### src/rtl/rs_pkg.sv
// ---------------------------------------------------------------------------
// rs_pkg
// Shared definitions for the RS(255,239) encoder/decoder blocks over
// GF(2^8) with primitive polynomial x^8+x^4+x^3+x^2+1 (0x11D), alpha = 0x02.
//
// Contents:
//   GF_POLY        low byte of the field polynomial (x^8 term implicit)
//   N_SYM, N_PAR   codeword length and parity count in symbols
//   SYM_W          symbol width
//   synd_state_e   syndrome front-end FSM states
//   gf_xtime       multiply a field element by alpha
//   gf_mul_const   multiply a field element by alpha^exp (exp constant)
// ---------------------------------------------------------------------------
package rs_pkg;

  localparam logic [7:0] GF_POLY = 8'h1D;
  localparam int         N_SYM   = 255;
  localparam int         N_PAR   = 16;
  localparam int         SYM_W   = 8;

  typedef enum logic {
    ST_IDLE = 1'b0,
    ST_RUN  = 1'b1
  } synd_state_e;

  // Multiply by alpha: shift left, fold the x^8 overflow back in.
  function automatic logic [7:0] gf_xtime(input logic [7:0] a);
    gf_xtime = {a[6:0], 1'b0} ^ (a[7] ? GF_POLY : 8'h00);
  endfunction

  // Multiply by alpha^exp. With a constant exp this unrolls into a fixed
  // XOR matrix; the loop bound is static so synthesis can flatten it.
  function automatic logic [7:0] gf_mul_const(input logic [7:0] sym,
                                              input int         exp);
    logic [7:0] r;
    r = sym;
    for (int k = 0; k < N_SYM; k++) begin
      if (k < exp) begin
        r = gf_xtime(r);
      end
    end
    gf_mul_const = r;
  endfunction

endpackage

### src/rtl/rs_synd_cell.sv
// ---------------------------------------------------------------------------
// rs_synd_cell
// One syndrome accumulator S_IDX = r(alpha^IDX), evaluated by Horner's rule
// as symbols arrive highest degree first.
//
// Ports:
//   clk         clock
//   rst         synchronous active-low reset, clears the accumulator
//   load_i      start a new codeword: accumulator takes data_i directly
//   update_i    Horner step: accumulator takes acc * alpha^IDX ^ data_i
//   data_i      received symbol
//   acc_next_o  value of the Horner step for this cycle's symbol, used by
//               the top level to capture the final syndrome without waiting
//               for the accumulator to register it
// ---------------------------------------------------------------------------
module rs_synd_cell
  import rs_pkg::*;
#(
  parameter int IDX = 0
) (
  input  logic             clk,
  input  logic             rst,
  input  logic             load_i,
  input  logic             update_i,
  input  logic [SYM_W-1:0] data_i,
  output logic [SYM_W-1:0] acc_next_o
);

  logic [SYM_W-1:0] acc_q;
  logic [SYM_W-1:0] acc_d;
  logic [SYM_W-1:0] scaled;

  // Constant multiply; for IDX = 0 this collapses to a plain wire.
  assign scaled     = gf_mul_const(acc_q, IDX);
  assign acc_next_o = scaled ^ data_i;

  // Load wins over update so a restart never folds in stale state.
  always_comb begin
    acc_d = acc_q;
    if (load_i) begin
      acc_d = data_i;
    end else if (update_i) begin
      acc_d = acc_next_o;
    end
  end

  always_ff @(posedge clk) begin
    if (!rst) begin
      acc_q <= '0;
    end else begin
      acc_q <= acc_d;
    end
  end

endmodule

### src/rtl/rs_syndrome.sv
// ---------------------------------------------------------------------------
// rs_syndrome
// Receive-side front end of the RS(255,239) decoder. Accepts one symbol per
// valid cycle (r254 first), accumulates the 16 syndromes S_0..S_15 and
// presents them, plus a nonzero flag, one cycle after r0 is accepted.
//
// Ports:
//   clk         clock
//   rst         synchronous active-low reset
//   in_valid    in_data carries a symbol this cycle
//   in_sop      first symbol of a codeword (qualified by in_valid)
//   in_data     received symbol
//   synd_valid  one-cycle pulse: synd_out / synd_nz updated
//   synd_out    S0 in [7:0] ... S15 in [127:120]; held until next codeword
//   synd_nz     OR of all syndromes (codeword contains errors)
//   frame_err   one-cycle pulse: in_sop arrived mid-codeword
// ---------------------------------------------------------------------------
module rs_syndrome
  import rs_pkg::*;
(
  input  logic                   clk,
  input  logic                   rst,
  input  logic                   in_valid,
  input  logic                   in_sop,
  input  logic [SYM_W-1:0]       in_data,
  output logic                   synd_valid,
  output logic [N_PAR*SYM_W-1:0] synd_out,
  output logic                   synd_nz,
  output logic                   frame_err
);

  localparam logic [7:0] LAST_CNT = 8'(N_SYM - 1);

  synd_state_e state_q, state_d;
  logic [7:0]  count_q, count_d;

  logic [N_PAR*SYM_W-1:0] synd_q;
  logic                   syndNz_q;
  logic                   syndValid_q, syndValid_d;
  logic                   frameErr_q, frameErr_d;

  logic                   loadEn;
  logic                   updEn;
  logic                   capture;
  logic [N_PAR*SYM_W-1:0] syndNext;

  // One accumulator per root alpha^0 .. alpha^(N_PAR-1).
  for (genvar i = 0; i < N_PAR; i++) begin : g_cell
    rs_synd_cell #(
      .IDX (i)
    ) u_cell (
      .clk        (clk),
      .rst        (rst),
      .load_i     (loadEn),
      .update_i   (updEn),
      .data_i     (in_data),
      .acc_next_o (syndNext[i*SYM_W +: SYM_W])
    );
  end

  // Next-state and control. A mid-codeword in_sop restarts the
  // accumulators immediately so the new codeword loses no symbol.
  always_comb begin
    state_d     = state_q;
    count_d     = count_q;
    loadEn      = 1'b0;
    updEn       = 1'b0;
    capture     = 1'b0;
    syndValid_d = 1'b0;
    frameErr_d  = 1'b0;
    case (state_q)
      ST_IDLE: begin
        if (in_valid && in_sop) begin
          loadEn  = 1'b1;
          count_d = 8'd1;
          state_d = ST_RUN;
        end
      end
      ST_RUN: begin
        if (in_valid) begin
          if (in_sop) begin
            frameErr_d = 1'b1;
            loadEn     = 1'b1;
            count_d    = 8'd1;
          end else begin
            updEn = 1'b1;
            if (count_q == LAST_CNT) begin
              capture     = 1'b1;
              syndValid_d = 1'b1;
              count_d     = 8'd0;
              state_d     = ST_IDLE;
            end else begin
              count_d = count_q + 8'd1;
            end
          end
        end
      end
      default: begin
        state_d = ST_IDLE;
        count_d = 8'd0;
      end
    endcase
  end

  // State, counter and the output register. The output register is
  // separate from the accumulators so a back-to-back codeword can begin
  // loading while the previous syndromes are being presented.
  always_ff @(posedge clk) begin
    if (!rst) begin
      state_q     <= ST_IDLE;
      count_q     <= 8'd0;
      synd_q      <= '0;
      syndNz_q    <= 1'b0;
      syndValid_q <= 1'b0;
      frameErr_q  <= 1'b0;
    end else begin
      state_q     <= state_d;
      count_q     <= count_d;
      syndValid_q <= syndValid_d;
      frameErr_q  <= frameErr_d;
      if (capture) begin
        synd_q   <= syndNext;
        syndNz_q <= |syndNext;
      end
    end
  end

  assign synd_valid = syndValid_q;
  assign synd_out   = synd_q;
  assign synd_nz    = syndNz_q;
  assign frame_err  = frameErr_q;

endmodule

### config.mk
export PLATFORM = asap7
export DESIGN_NAME = rs_syndrome
export DESIGN_NICKNAME = d
export VERILOG_FILES = /design/src/rtl/rs_pkg.sv /design/src/rtl/rs_synd_cell.sv /design/src/rtl/rs_syndrome.sv
export SDC_FILE = /design/constraint.sdc
export NUM_CORES = 1
export LEC_CHECK = 0
export BUFFER_PORTS_ARGS = -buffer_cell BUFx2_ASAP7_75t_R
export CAP_MARGIN = 5
export CORE_ASPECT_RATIO = 1.4
export CORE_MARGIN = 1
export CORE_UTILIZATION = 27
export CORNER = TC
export CTS_BUF_LIST = BUFx8_ASAP7_75t_R
export DETAILED_ROUTE_END_ITERATION = 6
export PLACE_DENSITY = 0.56
export SYNTH_ARGS = -nofsm -noshare
export SYNTH_HDL_FRONTEND = slang
export SYNTH_SLANG_ARGS = --single-unit
### constraint.sdc
# times in ps, capacitances in fF
create_clock -name clk -period 650 [get_ports clk]
set_clock_uncertainty 10 [all_clocks]
set_input_delay 32.5 -clock clk [delete_from_list [all_inputs] [get_ports clk]]
set_output_delay 32.5 -clock clk [all_outputs]
set_load 5 [all_outputs]
### asap7_excerpts/config.mk
# Some lines of asap7/config.mk
# The design's config.mk overrides what is set with ?=.
export DONT_USE_CELLS          = *x1p*_ASAP7* *xp*_ASAP7*
export DONT_USE_CELLS          += SDF* ICG*
export PLACE_DENSITY ?= 0.60
export MIN_ROUTING_LAYER       ?= M2
export MIN_CLK_ROUTING_LAYER   ?= M4
export MAX_ROUTING_LAYER       ?= M7
### asap7_excerpts/tech.lef
# Some lines of asap7/lef/asap7_tech_1x_201209.lef
LAYER M1
  TYPE ROUTING ;
  DIRECTION VERTICAL ;
  PITCH 0.036 ;
  WIDTH 0.018 ;
END M1
LAYER M2
  TYPE ROUTING ;
  DIRECTION HORIZONTAL ;
  WIDTH 0.018 ;
  PITCH 0.045 0.036 ;
END M2
LAYER M3
  TYPE ROUTING ;
  DIRECTION VERTICAL ;
  PITCH 0.036 ;
  WIDTH 0.018 ;
END M3
LAYER M4
  TYPE ROUTING ;
  DIRECTION HORIZONTAL ;
  PITCH 0.048 ;
  WIDTH 0.024 ;
END M4
LAYER M5
  TYPE ROUTING ;
  DIRECTION VERTICAL ;
  PITCH 0.048 ;
  WIDTH 0.024 ;
END M5
LAYER M6
  TYPE ROUTING ;
  DIRECTION HORIZONTAL ;
  PITCH 0.064 ;
  WIDTH 0.032 ;
END M6
LAYER M7
  TYPE ROUTING ;
  DIRECTION VERTICAL ;
  PITCH 0.064 ;
  WIDTH 0.032 ;
  TYPE ROUTING ;
  DIRECTION VERTICAL ;
END M7
# Some lines of asap7/lef/asap7sc7p5t_28_R_1x_220121a.lef
SITE asap7sc7p5t
  CLASS CORE ;
  SIZE 0.054 BY 0.270 ;
END asap7sc7p5t
### asap7_excerpts/setRC.tcl
# Some lines of asap7/setRC.tcl
# Resistance in kohm and capacitance in fF, per um of wire. Final timing uses extracted values instead.
set_layer_rc -layer M2 -resistance 4.62311E-02 -capacitance 1.84542E-01
set_layer_rc -layer M3 -resistance 3.63251E-02 -capacitance 1.53955E-01
set_layer_rc -layer M4 -resistance 2.03083E-02 -capacitance 1.89434E-01
set_layer_rc -layer M5 -resistance 1.93005E-02 -capacitance 1.71593E-01
set_layer_rc -layer M6 -resistance 1.18619E-02 -capacitance 1.76146E-01
set_layer_rc -layer M7 -resistance 1.25311E-02 -capacitance 1.47030E-01
set_wire_rc -signal -resistance 3.23151E-02 -capacitance 1.73323E-01
set_wire_rc -clock -resistance 5.13971E-02 -capacitance 1.44549E-01
### asap7_excerpts/cells.lib
/* Excerpt of the cell library that the flow read, with its values unchanged. Cells: for some kinds
   of gate, the type with the most total area after synthesis (run 1). Some cells of the worst setup
   path after layout (run 1) are included. Some of that path's arcs have their delay table, in full.
   Of an arc's conditions, only those that set its delay on the path are kept. All files have the
   units and conditions of the first. Everything else is left out. */
/* asap7/lib/NLDM/asap7sc7p5t_AO_RVT_TT_nldm_211120.lib.gz */
library (asap7sc7p5t_AO_RVT_TT_nldm_211120) {
  delay_model : table_lookup;
  capacitive_load_unit (1,ff);
  leakage_power_unit : "1pW";
  time_unit : "1ps";
  voltage_unit : "1V";
  nom_temperature : 25;
  nom_voltage : 0.7;
  operating_conditions (PVT_0P7V_25C) {
    process : 1;
    temperature : 25;
    voltage : 0.7;
  }
  lu_table_template (delay_template_7x7_x1) {
    variable_1 : input_net_transition;
    variable_2 : total_output_net_capacitance;
  }
  cell (AO221x1_ASAP7_75t_R) {
    area : 0.1458;
    pin (Y) {
      direction : output;
      function : "(A1 * A2) + (B1 * B2) + (C)";
      max_capacitance : 46.08;
      timing () {
        related_pin : "B2";
        timing_sense : positive_unate;
        timing_type : combinational;
        when : "(A1 * !A2 * B1 * !C)";
        cell_fall (delay_template_7x7_x1) {
          index_1 ("5, 10, 20, 40, 80, 160, 320");
          index_2 ("0.72, 1.44, 2.88, 5.76, 11.52, 23.04, 46.08");
          values ( \
            "27.4815, 31.0842, 37.031, 47.3504, 66.5063, 103.988, 178.705", \
            "28.7274, 32.323, 38.2752, 48.5892, 67.7418, 105.237, 179.954", \
            "31.5795, 35.1808, 41.1322, 51.4441, 70.6053, 108.109, 182.826", \
            "37.4511, 41.0643, 47.0071, 57.3157, 76.4783, 113.978, 188.697", \
            "46.1815, 49.9456, 56.0255, 66.5687, 85.921, 123.458, 198.176", \
            "58.1104, 62.0602, 68.2256, 78.9749, 98.3479, 136.295, 211.041", \
            "74.079, 78.5137, 85.2404, 96.1473, 115.476, 153.167, 228.291" \
          );
        }
      }
    }
    pin (A1) {
      direction : input;
      capacitance : 0.47191;
    }
    pin (A2) {
      direction : input;
      capacitance : 0.437606;
    }
    pin (B1) {
      direction : input;
      capacitance : 0.517836;
    }
    pin (B2) {
      direction : input;
      capacitance : 0.484954;
    }
    pin (C) {
      direction : input;
      capacitance : 0.481658;
    }
  }
}
/* asap7/lib/NLDM/asap7sc7p5t_INVBUF_RVT_TT_nldm_220122.lib.gz */
library (asap7sc7p5t_INVBUF_RVT_TT_nldm_211120) {
  cell (INVx1_ASAP7_75t_R) {
    area : 0.04374;
    leakage_power () {
      value : 51.1588;
    }
    pin (Y) {
      direction : output;
      function : "!A";
      max_capacitance : 46.08;
    }
    pin (A) {
      direction : input;
      capacitance : 0.619928;
    }
  }
}
/* asap7/lib/NLDM/asap7sc7p5t_OA_RVT_TT_nldm_211120.lib.gz */
library (asap7sc7p5t_OA_RVT_TT_nldm_211120) {
  cell (OA211x2_ASAP7_75t_R) {
    area : 0.11664;
    leakage_power () {
      value : 158.446;
    }
    pin (Y) {
      direction : output;
      function : "(A1 * B * C) + (A2 * B * C)";
      max_capacitance : 92.16;
    }
    pin (A1) {
      direction : input;
      capacitance : 0.488092;
    }
    pin (A2) {
      direction : input;
      capacitance : 0.516908;
    }
    pin (B) {
      direction : input;
      capacitance : 0.393812;
    }
    pin (C) {
      direction : input;
      capacitance : 0.404454;
    }
  }
}
/* asap7/lib/NLDM/asap7sc7p5t_SEQ_RVT_TT_nldm_220123.lib */
library (asap7sc7p5t_SEQ_RVT_TT_nldm_220123) {
  lu_table_template (delay_template_7x7) {
    variable_1 : input_net_transition;
    variable_2 : total_output_net_capacitance;
  }
  cell (DFFHQNx1_ASAP7_75t_R) {
    area : 0.2916;
    leakage_power () {
      value : 229.737;
    }
    pin (QN) {
      direction : output;
      function : "IQN";
      max_capacitance : 46.08;
      timing () {
        related_pin : "CLK";
        timing_sense : non_unate;
        timing_type : rising_edge;
        cell_rise (delay_template_7x7) {
          index_1 ("5, 10, 20, 40, 80, 160, 320");
          index_2 ("0.72, 1.44, 2.88, 5.76, 11.52, 23.04, 46.08");
          values ( \
            "46.8856, 51.7585, 59.6949, 73.0025, 96.6372, 142.289, 233.065", \
            "48.6113, 53.4897, 61.4278, 74.7336, 98.3684, 144.016, 234.801", \
            "51.8696, 56.7494, 64.6866, 77.9935, 101.628, 147.28, 238.056", \
            "57.2704, 62.1524, 70.0953, 83.3979, 107.046, 152.682, 243.462", \
            "64.7174, 69.5804, 77.5282, 90.8352, 114.478, 160.117, 250.894", \
            "74.8327, 79.7006, 87.6505, 100.964, 124.6, 170.263, 261.046", \
            "88.0252, 92.9301, 100.866, 114.184, 137.832, 183.475, 274.383" \
          );
        }
      }
    }
    pin (CLK) {
      direction : input;
      capacitance : 0.474736;
    }
    pin (D) {
      direction : input;
      capacitance : 0.558822;
    }
    ff (IQN,IQNN) {
      clocked_on : "CLK";
      next_state : "!D";
    }
  }
}
/* asap7/lib/NLDM/asap7sc7p5t_SIMPLE_RVT_TT_nldm_211120.lib.gz */
library (asap7sc7p5t_SIMPLE_RVT_TT_nldm_211120) {
  lu_table_template (delay_template_7x7_x1) {
    variable_1 : input_net_transition;
    variable_2 : total_output_net_capacitance;
  }
  cell (AND2x2_ASAP7_75t_R) {
    area : 0.08748;
    pin (Y) {
      direction : output;
      function : "(A * B)";
      max_capacitance : 92.16;
      timing () {
        related_pin : "B";
        timing_sense : positive_unate;
        timing_type : combinational;
        cell_fall (delay_template_7x7_x1) {
          index_1 ("5, 10, 20, 40, 80, 160, 320");
          index_2 ("1.44, 2.88, 5.76, 11.52, 23.04, 46.08, 92.16");
          values ( \
            "19.0076, 22.1021, 27.4, 37.0981, 55.9564, 93.4625, 168.359", \
            "20.6979, 23.8095, 29.1045, 38.8141, 57.6798, 95.1968, 170.106", \
            "24.3725, 27.4639, 32.7735, 42.4365, 61.305, 98.8263, 173.737", \
            "30.8326, 34.0313, 39.3245, 49.0644, 67.8802, 105.382, 180.273", \
            "39.9316, 43.3393, 48.9381, 58.8166, 77.7734, 115.191, 190.062", \
            "52.7046, 56.5145, 62.5248, 72.6568, 91.5942, 129.17, 203.843", \
            "70.514, 74.9035, 81.5415, 92.181, 111.274, 148.692, 223.792" \
          );
        }
      }
    }
    pin (A) {
      direction : input;
      capacitance : 0.483326;
    }
    pin (B) {
      direction : input;
      capacitance : 0.526322;
    }
  }
  cell (XNOR2x2_ASAP7_75t_R) {
    area : 0.16038;
    leakage_power () {
      value : 236.537;
    }
    pin (Y) {
      direction : output;
      function : "(A * B) + (!A * !B)";
      max_capacitance : 92.16;
    }
    pin (A) {
      direction : input;
      capacitance : 0.972655;
    }
    pin (B) {
      direction : input;
      capacitance : 0.940348;
    }
  }
}
* Cells and area after synthesis (run 1), for the excerpt's cell types
** Cells by type
- DFFHQNx1 :: number 268, total area 78.149 um^2
- XNOR2x2 :: number 294, total area 47.152 um^2
- OA211x2 :: number 125, total area 14.580 um^2
- INVx1 :: number 261, total area 11.416 um^2
- AO221x1 :: number 59, total area 8.602 um^2
- AND2x2 :: number 87, total area 7.611 um^2
- types not in the excerpt (18) :: number 580, total area 56.235 um^2
- all cells :: number 1674, total area 223.745 um^2

* Worst setup path after layout (run 1), arc by arc
With extracted wires. A load is pins plus wire; the timer also models wire resistance, so a delay can differ from the table's value at that load.
** Start of the path
- Path type :: register to register
- Clock arrival at the launching flip-flop :: 82.1 ps
** Arcs
- DFFHQNx1 :: arc CLK->QN, edges rise->rise, input wire delay 0.0 ps, input slew 14.5 ps, fanout 21, load 15.53 fF, cell delay 112.8 ps
- NOR2x1 :: arc A->Y, edges rise->fall, input wire delay 5.3 ps, input slew 153.0 ps, fanout 2, load 1.68 fF, cell delay 40.8 ps
- BUFx3 :: arc A->Y, edges fall->fall, input wire delay 0.1 ps, input slew 43.1 ps, fanout 57, load 39.54 fF, cell delay 48.8 ps
- AND2x2 :: arc B->Y, edges fall->fall, input wire delay 45.7 ps, input slew 169.3 ps, fanout 56, load 42.28 fF, cell delay 117.6 ps
- AO221x1 :: arc B2->Y, edges fall->fall, input wire delay 15.2 ps, input slew 170.2 ps, fanout 1, load 0.72 fF, cell delay 59.1 ps
- AND2x2 :: arc B->Y, edges fall->fall, input wire delay 0.1 ps, input slew 15.6 ps, fanout 1, load 0.67 fF, cell delay 21.1 ps
** End of the path
- Data arrival time :: 548.7 ps
- Required time :: 714.2 ps
- Setup slack :: 165.4 ps

==> results of run 1 <==
==> placed cells by master (no fill, tap or decap), types with 40 or more instances in the layout <==
master | synthesis | routed
AO221x1 | 59 | 59
INVx1 | 261 | 271
OR3x1 | 74 | 74
DFFHQNx1 | 268 | 268
AO32x1 | 55 | 55
XNOR2x2 | 294 | 294
OA21x2 | 77 | 77
BUFx8 | 0 | 40
AND2x2 | 87 | 87
OA211x2 | 125 | 125
BUFx2 | 127 | 141
OR2x2 | 50 | 50
==> worst paths after layout <==
check | end | from | depth (start not counted) | slack (ps)
worst max-delay path | g_cell[15].u_cell.acc_q[6]$_SDFFE_PN0P_ | state_q$_SDFF_PN0_ | 5 | 165
worst min-delay path | g_cell[1].u_cell.acc_q[1]$_SDFFE_PN0P_ | in_valid | 3 | 29
worst max register to register | g_cell[15].u_cell.acc_q[6]$_SDFFE_PN0P_ | state_q$_SDFF_PN0_ | 5 | 165
worst min register to register | count_q[3]$_SDFFE_PN0P_ | count_q[3]$_SDFFE_PN0P_ | 2 | 60
==> registers in the layout, summed over array words and instances (netlist names) <==
name and cells:
synd_out 128, frame_err 1, synd_valid 1, g_cell.u_cell.acc_q 128
synd_nz 1, state_q 1, count_q 8
==> power by group through the flow <==
stage / sequential (mW) / clock [mW] / combinational [mW]
2_1_floorplan: 0.542 / 0 / 0.286
3_3_place_gp: 0.546 / 0 / 0.325
3_5_place_dp: 0.546 / 0 / 0.325
4_1_cts: 0.531 / 0.398 / 0.326
5_1_grt: 0.532 / 0.416 / 0.338
6_report: 0.531 / 0.393 / 0.328
==> per-layer routing <==
layer  global-route usage  part of all wire  up-vias
M7                      0                 0        -
M6                      0                 0        0
M5                0.01894             0.035        2
M4                0.02672             0.095      151
M3                 0.1529              0.49      864
M2                 0.1626              0.38     8639
M1                      -                 -     5657
==> per-stage QoR <==
| step | util | hold WS (ps) | setup slack, ps | instance area [um2] | total power, mW |
|---|---|---|---|---|---|
| 3_3_place_gp | 0.2837 | 57.34 | 182.0 | 232.7 | 0.8708 |
| 2_1_floorplan | - | 55.50 | 270.3 | 223.7 | 0.8286 |
| 4_1_cts | 0.2932 | 23.01 | 182.0 | 240.5 | 1.256 |
| 3_5_place_dp | 0.2837 | 59.16 | 179.9 | 232.7 | 0.8716 |
| 6_report | 0.2932 | 28.89 | 165.4 | 240.5 | 1.252 |
| 5_1_grt | 0.2932 | 26.28 | 163.8 | 240.5 | 1.285 |
==> layout make-up <==
cell class / count / area, um2 / share of cell area
tap: 250 / 7.290 / 0.03031
multi-input combinational: 1012 / 124.2 / 0.5165
sequential: 268 / 78.15 / 0.3250
clock buffer: 40 / 6.998 / 0.02910
timing repair buffer: 153 / 11.59 / 0.04820
clock inverter: 12 / 0.8311 / 0.003456
inverter: 261 / 11.42 / 0.04747
==> critical path, delay by kind of cell (launching register included) <==
family	cells	cell delay (ps)
and+or+nand+nor	3	179
DFF	1	113
AOI/OAI and AO/OA	1	59
buffers and inverters	1	49
==> cells by family after synthesis <==
logic type	after synthesis	share of synthesized area
buffers and inverters	394	0.09566
XOR/XNOR	330	0.2375
AND/OR/NAND/NOR	315	0.1267
flip-flops	268	0.3493
AO/OA/AOI/OAI	367	0.1909
==> summary.txt, run 1 <==
Outcome
  – Status: finished, final reports clean

Drt
  – Total length of routed M3 wires: 2.976 mm
  – Final WL: 6.065 mm
  – Drt pass-1 iters: 4
  – Drt initial violations: roughly 400
  – Antenna Nets Post-Route: 0
  – DR WL M4: 575 um
  – Routed wire length per instance: 3.039 um
  – Vias: 15310
  – Wl on M2: 2.303 mm
  – Avg Vias per Cell: 7.672
  – DRC: 0

Placement
  – Cells after DPL: slightly below 2000
  – Detail Placement HPWL: slightly above 4 mm
  – Last weighted congestion value of the routability-driven placer: 0.5705
  – IO buf count: approximately 140

Synth
  – Mapped Nets: 1686
  – Seq cells post-synth: 268
  – Netlist cell types: 24
  – FFs w/ async S/R, synth: 0
  – Synth area leader: DFFHQNx1
  – Yosys warns: 1
  – Top FF cell, synth: DFFHQNx1
  – Post-Syn Instances: 1674
  – Ranking of synthesized cells by area: DFFHQNx1 35%, XNOR2x2 21%, OA211x2 6.5%
  – Share of the synthesized area in the top cell type: 0.3493
  – Synthesized cell area: about 220 um2
  – Syn avg cell area: 0.1337 um2
  – Top-count cell post-synth: XNOR2x2
  – Register area share after synthesis: 0.3493
  – Synth top cells by count: 294 x XNOR2x2, 268 x DFFHQNx1, 261 x INVx1

Timing
  – Slew Limit Fails: 0
  – Crit path time final: 484.6 ps
  – Worst-Margin Slew: 300.2 ps
  – Max Clk Rate: 2.064 GHz
  – # setup viols final: 0
  – RSZ-0062 raised after global routing: no
  – Setup TNS: 0 ps
  – Fin crit share: 0.7455
  – Relative slew slack: 0.06181
  – Hold Fails Final Rpt: 0

Layout
  – Fin cells: ~2000
  – Layout cell share with drive strength beyond 1: 0.4874
  – Area grow syn2layout: 7.481%
  – Final #Nets: 1742
  – Fillers: 3614
  – Antenna diodes: 0

Setup path
  – Worst Path Required: 714 ps
  – CP peak stage delay: 118 ps
  – Startpoint types: register
  – Crit. End Element: register
  – Critical path's most frequent cell: AND2x2
  – Worst-path maximum fanout: 57
  – CP Data Arrival Time: 549 ps
  – CP max-delay cell: AND2x2
  – WS Path Type: reg2reg
  – Critical path, cell by cell: NOR2x1 > BUFx3 > AND2x2 > AO221x1 > AND2x2

Global routing
  – Grt total ovfl: 0
  – First-pass GRT wire length: 8.698 mm
  – Vias in the first global route: 13530
  – Largest net degree at the start of global routing: 145
  – Aggregate global-route resource usage: 0.07436

Pwr
  – Seq pwr share: 0.424
  – P_sw: around 0.35 mW
  – Int Power: 0.9021 mW
  – Pwr per Cell Area: 5207 nW/um2
  – Leakage: 218.6 nW
  – Sw frac: 0.2794
  – Combinational power share: 0.262
  – Clk network pwr share: 0.314
  – VDD IR max: 1435 uV

Floorplanning
  – DIE HEIGHT: 36.06 um
  – Core area: 820.1 um2
  – Initial core utilization: 0.2728
  – Full die area: ~950 um2
  – # IOs: 143
  – Rows: 125
  – Die width: between 20 and 30 um

Clock tree
  – Clock buffer depth: 3
  – CTS Buf Count: 34
  – CTS root buffer: BUFx8
  – Post-CTS resize count: 0
  – Clock Sinks: 268
  – Clock transition at path regs: approximately 15 ps
  – Insertion delay of the later-clocked pin in the worst-skew pair: 84 ps
  – Setup Buffers After CTS: 0
  – H-Tree Depth: 2
  – TritonCTS clock tree: done
  – Hold_buf cts: 0

Min path
  – Min-Delay Path Class: in2reg

Run
  – Maxcap violations: 0
No activity file was read; power rests on OpenSTA's default activity.
==> inputs of run 2 (changes only) <==
--- a/config.mk
+++ b/config.mk
@@ -13,7 +13,7 @@
 export CORNER = TC
 export CTS_BUF_LIST = BUFx8_ASAP7_75t_R
 export DETAILED_ROUTE_END_ITERATION = 6
-export PLACE_DENSITY = 0.56
+export PLACE_DENSITY = 0.58
 export SYNTH_ARGS = -nofsm -noshare
 export SYNTH_HDL_FRONTEND = slang
 export SYNTH_SLANG_ARGS = --single-unit
==> constraint.sdc (replaced) <==
# times in ps, capacitances in fF
create_clock -name clk -period 440 [get_ports clk]
set_clock_uncertainty 10 [all_clocks]
set_input_delay 22 -clock clk [delete_from_list [all_inputs] [get_ports clk]]
set_output_delay 22 -clock clk [all_outputs]
set_load 5 [all_outputs]
==> summary.txt, run 2 (synthesized netlist as in run 1, its figures left out) <==
Outcome
  – Status: finished, final reports clean

Setup path
  – WS Path Type: reg2reg
  – Crit. End Element: register
  – Top delay family on crit path: simple AND/OR/NAND/NOR gates
  – Start of the worst register-to-register path: g_cell[12].u_cell.acc_q[4]$_SDFFE_PN0P_
  – CP max-delay cell: DFFHQNx1
  – Critical path launch point: g_cell[12].u_cell.acc_q[4]$_SDFFE_PN0P_
  – Critical path's most frequent cell: OR5x1
  – Critical path, cell by cell: XNOR2x2 > XNOR2x1 > OR4x1 > OR5x1 > OR5x1 > OR5x1 > OR4x1 > OA21x2
  – CP Data Arrival Time: about 480 ps
  – Startpoint types: register
  – Worst Path Required: 508 ps
  – Cell depth of the worst setup path: 8
  – Worst path bufs/invs: 0
  – R2r worst-path depth: 8
  – Worst-path maximum fanout: 4
  – CP peak stage delay: 69 ps

Clock tree
  – Post-CTS resize count: 0
  – H-Tree Depth: 2
  – CTS Buf Count: 34
  – Clock transition at path regs: about 15 ps
  – TritonCTS clock tree: done
  – CTS root buffer: BUFx8
  – Clock buffer depth: 3
  – Insertion delay of the later-clocked pin in the worst-skew pair: between 80 and 90 ps
  – Setup Buffers After CTS: 0
  – Clock Sinks: 268
  – Hold_buf cts: 0

Layout
  – Area grow syn2layout: 8.927%
  – Commonest cells after routing, fill and taps aside: 294 x XNOR2x2, 268 x DFFHQNx1, 267 x INVx1, 141 x BUFx2, 125 x OA211x2
  – Antenna diodes: 0
  – Fillers: 3601
  – Layout cell share with drive strength beyond 1: 0.4989
  – Commonest non-fill, non-tap cell in the layout: XNOR2x2
  – Final Cell Area: 243.7 um2
  – Fin cells: 2028
  – Final #Nets: approximately 1800

Drt
  – Antenna Nets Post-Route: 0
  – Routed wire length per instance: 3.022 um
  – Avg Vias per Cell: 7.640
  – Final WL: 6.128 mm
  – DRC: 0
  – Drt initial violations: 384
  – Vias: 15490
  – Drt pass-1 iters: 6

Global routing
  – First-pass GRT wire length: approximately 9 mm
  – Grt total ovfl: 0
  – Aggregate global-route resource usage: 0.07504
  – Largest net degree at the start of global routing: 123
  – Vias in the first global route: approximately 14000

Floorplanning
  – Rows: roughly 130
  – Core area: 820.1 um2
  – # IOs: 143
  – DIE HEIGHT: 36.06 um
  – Die width: 26.33 um
  – Full die area: 949.5 um2
  – Initial core utilization: 0.2728

Timing
  – Final worst slack: 30.96 ps
  – Slew Limit Fails: 0
  – Fin crit share: 0.9296
  – RSZ-0062 raised after global routing: no
  – Relative slew slack: 0.2901
  – Final hold slack: 7.570 ps
  – Crit path time final: ~410 ps
  – Setup TNS: 0 ps
  – # setup viols final: 0
  – Max Clk Rate: 2.445 GHz
  – Hold Fails Final Rpt: 0
  – Worst-Margin Slew: 227.2 ps

Pwr
  – Int Power: 1.354 mW
  – Sw frac: 0.2804
  – Seq pwr share: 0.416
  – Clk network pwr share: 0.325
  – Combinational power share: 0.260
  – P_sw: 0.5277 mW
  – Leakage: 223.4 nW
  – VDD IR max: about 2400 uV
  – Pwr per Cell Area: between 7000 and 8000 nW/um2

Placement
  – Last weighted congestion value of the routability-driven placer: between 0.5 and 0.6
  – Pre-CTS setup slack: just under 30 ps
  – Detail Placement HPWL: 4.318 mm
  – Cells after DPL: 1969
  – IO buf count: roughly 140
  – Dpl cell area: 235.1 um2

Min path
  – HP Start: rst
  – WHS Path Cells: 2
  – Min-Delay Path Class: in2reg

Run
  – Maxcap violations: 0
[run 2: path summary, 6_finish.rpt]
| kind | slack [ps] | to |
|---|---|---|
| hold reg to reg | 60 | count_q[5]$_SDFFE_PN0P_ |
| setup / recovery | 31 | synd_nz$_SDFFE_PN0P_ |
| hold / removal | 8 | g_cell[3].u_cell.acc_q[3]$_SDFFE_PN0P_ |
| setup reg to reg | 31 | synd_nz$_SDFFE_PN0P_ |
[run 2: layer usage]
| layer | up-vias | routed length [um] | share of wire | global-route usage |
|---|---|---|---|---|
| M1 | 5716 | - | - | - |
| M2 | 8689 | 2282 | 0.37 | 0.1611 |
| M3 | 931 | 3092 | 0.50 | 0.1613 |
| M4 | 156 | 546 | 0.089 | 0.02095 |
| M5 | 2 | 206 | 0.034 | 0.01923 |
| M6 | 0 | 0 | 0 | 0 |
| M7 | - | 0 | 0 | 0 |
[run 2: cell type report]
class,count,area (um2),area share
inverter,261,11.42,0.04684
clock buffer,42,7.348,0.03015
timing repair buffer,178,14.07,0.05773
multi-input combinational,1012,124.2,0.5096
sequential,268,78.15,0.3207
clock inverter,17,1.239,0.005085
tap,250,7.290,0.02991
[run 2: per-stage QoR]
step | power, mW | utilization
after floorplan | 1.224 | -
after global placement | 1.287 | 0.2867
after detailed placement | 1.290 | 0.2867
after CTS | 1.886 | 0.2972
after global routing | 1.928 | 0.2972
final | 1.882 | 0.2972
[run 2: power by group through the flow]
stage	Combinational [mW]	Sequential [mW]	Clock, mW
final	0.489	0.782	0.611
after global routing	0.503	0.783	0.642
after CTS	0.487	0.783	0.617
after detailed placement	0.485	0.806	0
after global placement	0.482	0.805	0
after floorplan	0.423	0.801	0
[run 2: worst reg2reg max path, stage by stage (launching register included)]
cell	delay [ps]
DFFHQNx1	69
XNOR2x2	46
XNOR2x1	29
OR4x1	44
OR5x1	52
OR5x1	47
OR5x1	47
OR4x1	38
OA21x2	25
==> inputs of run 3 (changes only) <==
--- a/config.mk
+++ b/config.mk
@@ -8,12 +8,12 @@
 export BUFFER_PORTS_ARGS = -buffer_cell BUFx2_ASAP7_75t_R
 export CAP_MARGIN = 5
 export CORE_ASPECT_RATIO = 1.4
-export CORE_MARGIN = 1
 export CORE_UTILIZATION = 27
 export CORNER = TC
 export CTS_BUF_LIST = BUFx8_ASAP7_75t_R
 export DETAILED_ROUTE_END_ITERATION = 6
 export PLACE_DENSITY = 0.58
+export SETUP_SLACK_MARGIN = 40.0
 export SYNTH_ARGS = -nofsm -noshare
 export SYNTH_HDL_FRONTEND = slang
 export SYNTH_SLANG_ARGS = --single-unit
==> summary.txt, run 3 (synthesized netlist as in run 1, its figures left out) <==
Pwr
  – Pwr per Cell Area: 7699 nW/um2
  – VDD IR max: 2408 uV
  – Leakage: 226.0 nW

Drt
  – Drt pass-1 iters: 6
  – Vias: 15490
  – Drt initial violations: 432
  – Antenna Nets Post-Route: 0
  – Final WL: 6.144 mm
  – Routed wire length per instance: 3.009 um
  – DRC: 0
  – Avg Vias per Cell: 7.586

Layout
  – Area grow syn2layout: 9.514%
  – Antenna diodes: 0
  – Final #Nets: 1781
  – Layout cell share with drive strength beyond 1: 0.5045
  – Commonest cells after routing, fill and taps aside: 294 x XNOR2x2, 267 x INVx1, 266 x DFFHQNx1, 141 x BUFx2, 125 x OA211x2
  – Fillers: ~3600
  – Multi-input logic area: 124.3 um2
  – Reg area: slightly below 80 um2
  – Commonest non-fill, non-tap cell in the layout: XNOR2x2

Timing
  – # setup viols final: 0
  – Relative slew slack: 0.2586
  – Final worst slack: 46.08 ps
  – Crit path time final: 393.9 ps
  – Fin crit share: 0.8953
  – RSZ-0062 raised after global routing: no
  – Hold Fails Final Rpt: 0
  – Worst-Margin Slew: between 200 and 250 ps
  – Max Clk Rate: ~2.5 GHz
  – Setup TNS: 0 ps
  – Slew Limit Fails: 0

Setup path
  – CP Data Arrival Time: roughly 460 ps
  – Critical path, cell by cell: XNOR2x2 > XNOR2x2 > XNOR2x2 > OR4x1 > OR5x1 > OR4x1 > OR4x1 > OA21x2
  – Worst Path Required: 507 ps
  – Worst-path maximum fanout: 3
  – CP max-delay cell: DFFHQNx1
  – Reg2reg setup slack: 46 ps
  – Startpoint types: register
  – R2r worst-path depth: 8
  – R2r endpoint: synd_nz$_SDFFE_PN0P_
  – Crit. End Element: register
  – WS Path Type: reg2reg
  – CP peak stage delay: approximately 63 ps
  – Start of the worst register-to-register path: g_cell[9].u_cell.acc_q[3]$_SDFFE_PN0P_

Placement
  – IO buf count: 142
  – Last weighted congestion value of the routability-driven placer: 0.5775
  – Pre-CTS setup slack: 29.34 ps
  – Detail Placement HPWL: 4.318 mm

Global routing
  – Grt total ovfl: 0
  – Largest net degree at the start of global routing: 123
  – Aggregate global-route resource usage: 0.07508
  – Vias in the first global route: 13850
  – First-pass GRT wire length: 8.799 mm

Min path
  – HP Start: rst
  – Min-Delay Path Class: in2reg
  – WHS Path Cells: 2
  – Worst Hold End: g_cell[3].u_cell.acc_q[3]$_SDFFE_PN0P_

Floorplanning
  – Core area: 820.1 um2
  – # IOs: around 140
  – Rows: 125
  – Die width: 26.33 um
  – Full die area: 949.5 um2
  – Initial core utilization: 0.2728
  – DIE HEIGHT: 36.06 um

Clock tree
  – Clock Sinks: 268
  – TritonCTS clock tree: done
  – CTS root buffer: BUFx8
  – Insertion delay of the later-clocked pin in the worst-skew pair: 83 ps
  – CTS Buf Count: 34
  – Clock transition at path regs: 16 ps
  – H-Tree Depth: 2
  – Clock buffer depth: 3

Outcome
  – Status: finished, final reports clean

Run
  – Maxcap violations: 0
[run 3: changes by cell type in the layout (fill, tap and decap cells not counted), sizes merged]
cell / previous run / this run
BUF: 220 / 234
[run 3: layout make-up]
type | instances | area share
clock buffers | 42 | 0.02999
clock inverters | 17 | 0.005058
inverters | 261 | 0.04659
multi-input cells | 1012 | 0.5071
flip-flops and latches | 268 | 0.3191
well taps | 250 | 0.02975
repair buffers | 192 | 0.06242
[run 3: metrics by stage]
step / cell area, um2 / hold slack [ps] / power, mW / utilization / std cells
3_3_place_gp: 235.1 / 58.40 / 1.287 / 0.2867 / 1969
3_5_place_dp: 235.1 / 58.37 / 1.290 / 0.2867 / 1969
2_1_floorplan: 223.7 / 55.50 / 1.224 / - / 1674
6_report: 245.0 / 9.167 / 1.887 / 0.2988 / 2042
5_1_grt: 245.0 / 3.389 / 1.931 / 0.2988 / 2042
4_1_cts: 243.8 / 0.5539 / 1.886 / 0.2973 / 2029
[run 3: routing by layer]
| layer | vias up | track usage | wire (um) |
|---|---|---|---|
| M7 | - | 0 | 2 |
| M6 | 2 | 0 | 0 |
| M5 | 4 | 0.01923 | 209 |
| M4 | 158 | 0.02095 | 524 |
| M3 | 910 | 0.1615 | 3093 |
| M2 | 8675 | 0.1612 | 2315 |
| M1 | 5742 | - | - |
[run 3: critical path: cells and delay by family, from the launching register on]
kind,cells,cell delay [ps]
AND/OR/NAND/NOR,4,174
XOR/XNOR,3,117
flip-flops,1,63
AO/OA/AOI/OAI,1,24
[run 3: power breakdown]
| group | switching [mW] | total [mW] | internal [mW] |
|---|---|---|---|
| combinational | 0.224 | 0.493 | 0.269 |
| clock | 0.278 | 0.611 | 0.333 |
| sequential | 0.0273 | 0.782 | 0.755 |
[run 3: repair_timing]
| item | in CTS | in global routing |
|---|---|---|
| hold buffers | 0 | 0 |
| setup buffers | 1 | 13 |
| endpoints found under the setup margin | 1 | 63 |
| endpoints found under the hold margin | 0 | 0 |
| pin swaps | 2 | 3 |
| gates resized for setup | 0 | 3 |
[run 3: worst max path at each step]
stage | startpoint | to | slack [ps] | depth (start not counted)
6_report | g_cell[9].u_cell.acc_q[3]$_SDFFE_PN0P_ | synd_nz$_SDFFE_PN0P_ | 46 | 8
2_1_floorplan | g_cell[7].u_cell.acc_q[3]$_SDFFE_PN0P_ | synd_nz$_SDFFE_PN0P_ | 60 | 8
4_1_cts | g_cell[11].u_cell.acc_q[4]$_SDFFE_PN0P_ | synd_nz$_SDFFE_PN0P_ | 40 | 8
3_3_place_gp | in_data[6] | synd_nz$_SDFFE_PN0P_ | 30 | 9
5_1_grt | g_cell[7].u_cell.acc_q[4]$_SDFFE_PN0P_ | synd_nz$_SDFFE_PN0P_ | 40 | 8
3_5_place_dp | in_data[6] | synd_nz$_SDFFE_PN0P_ | 29 | 9
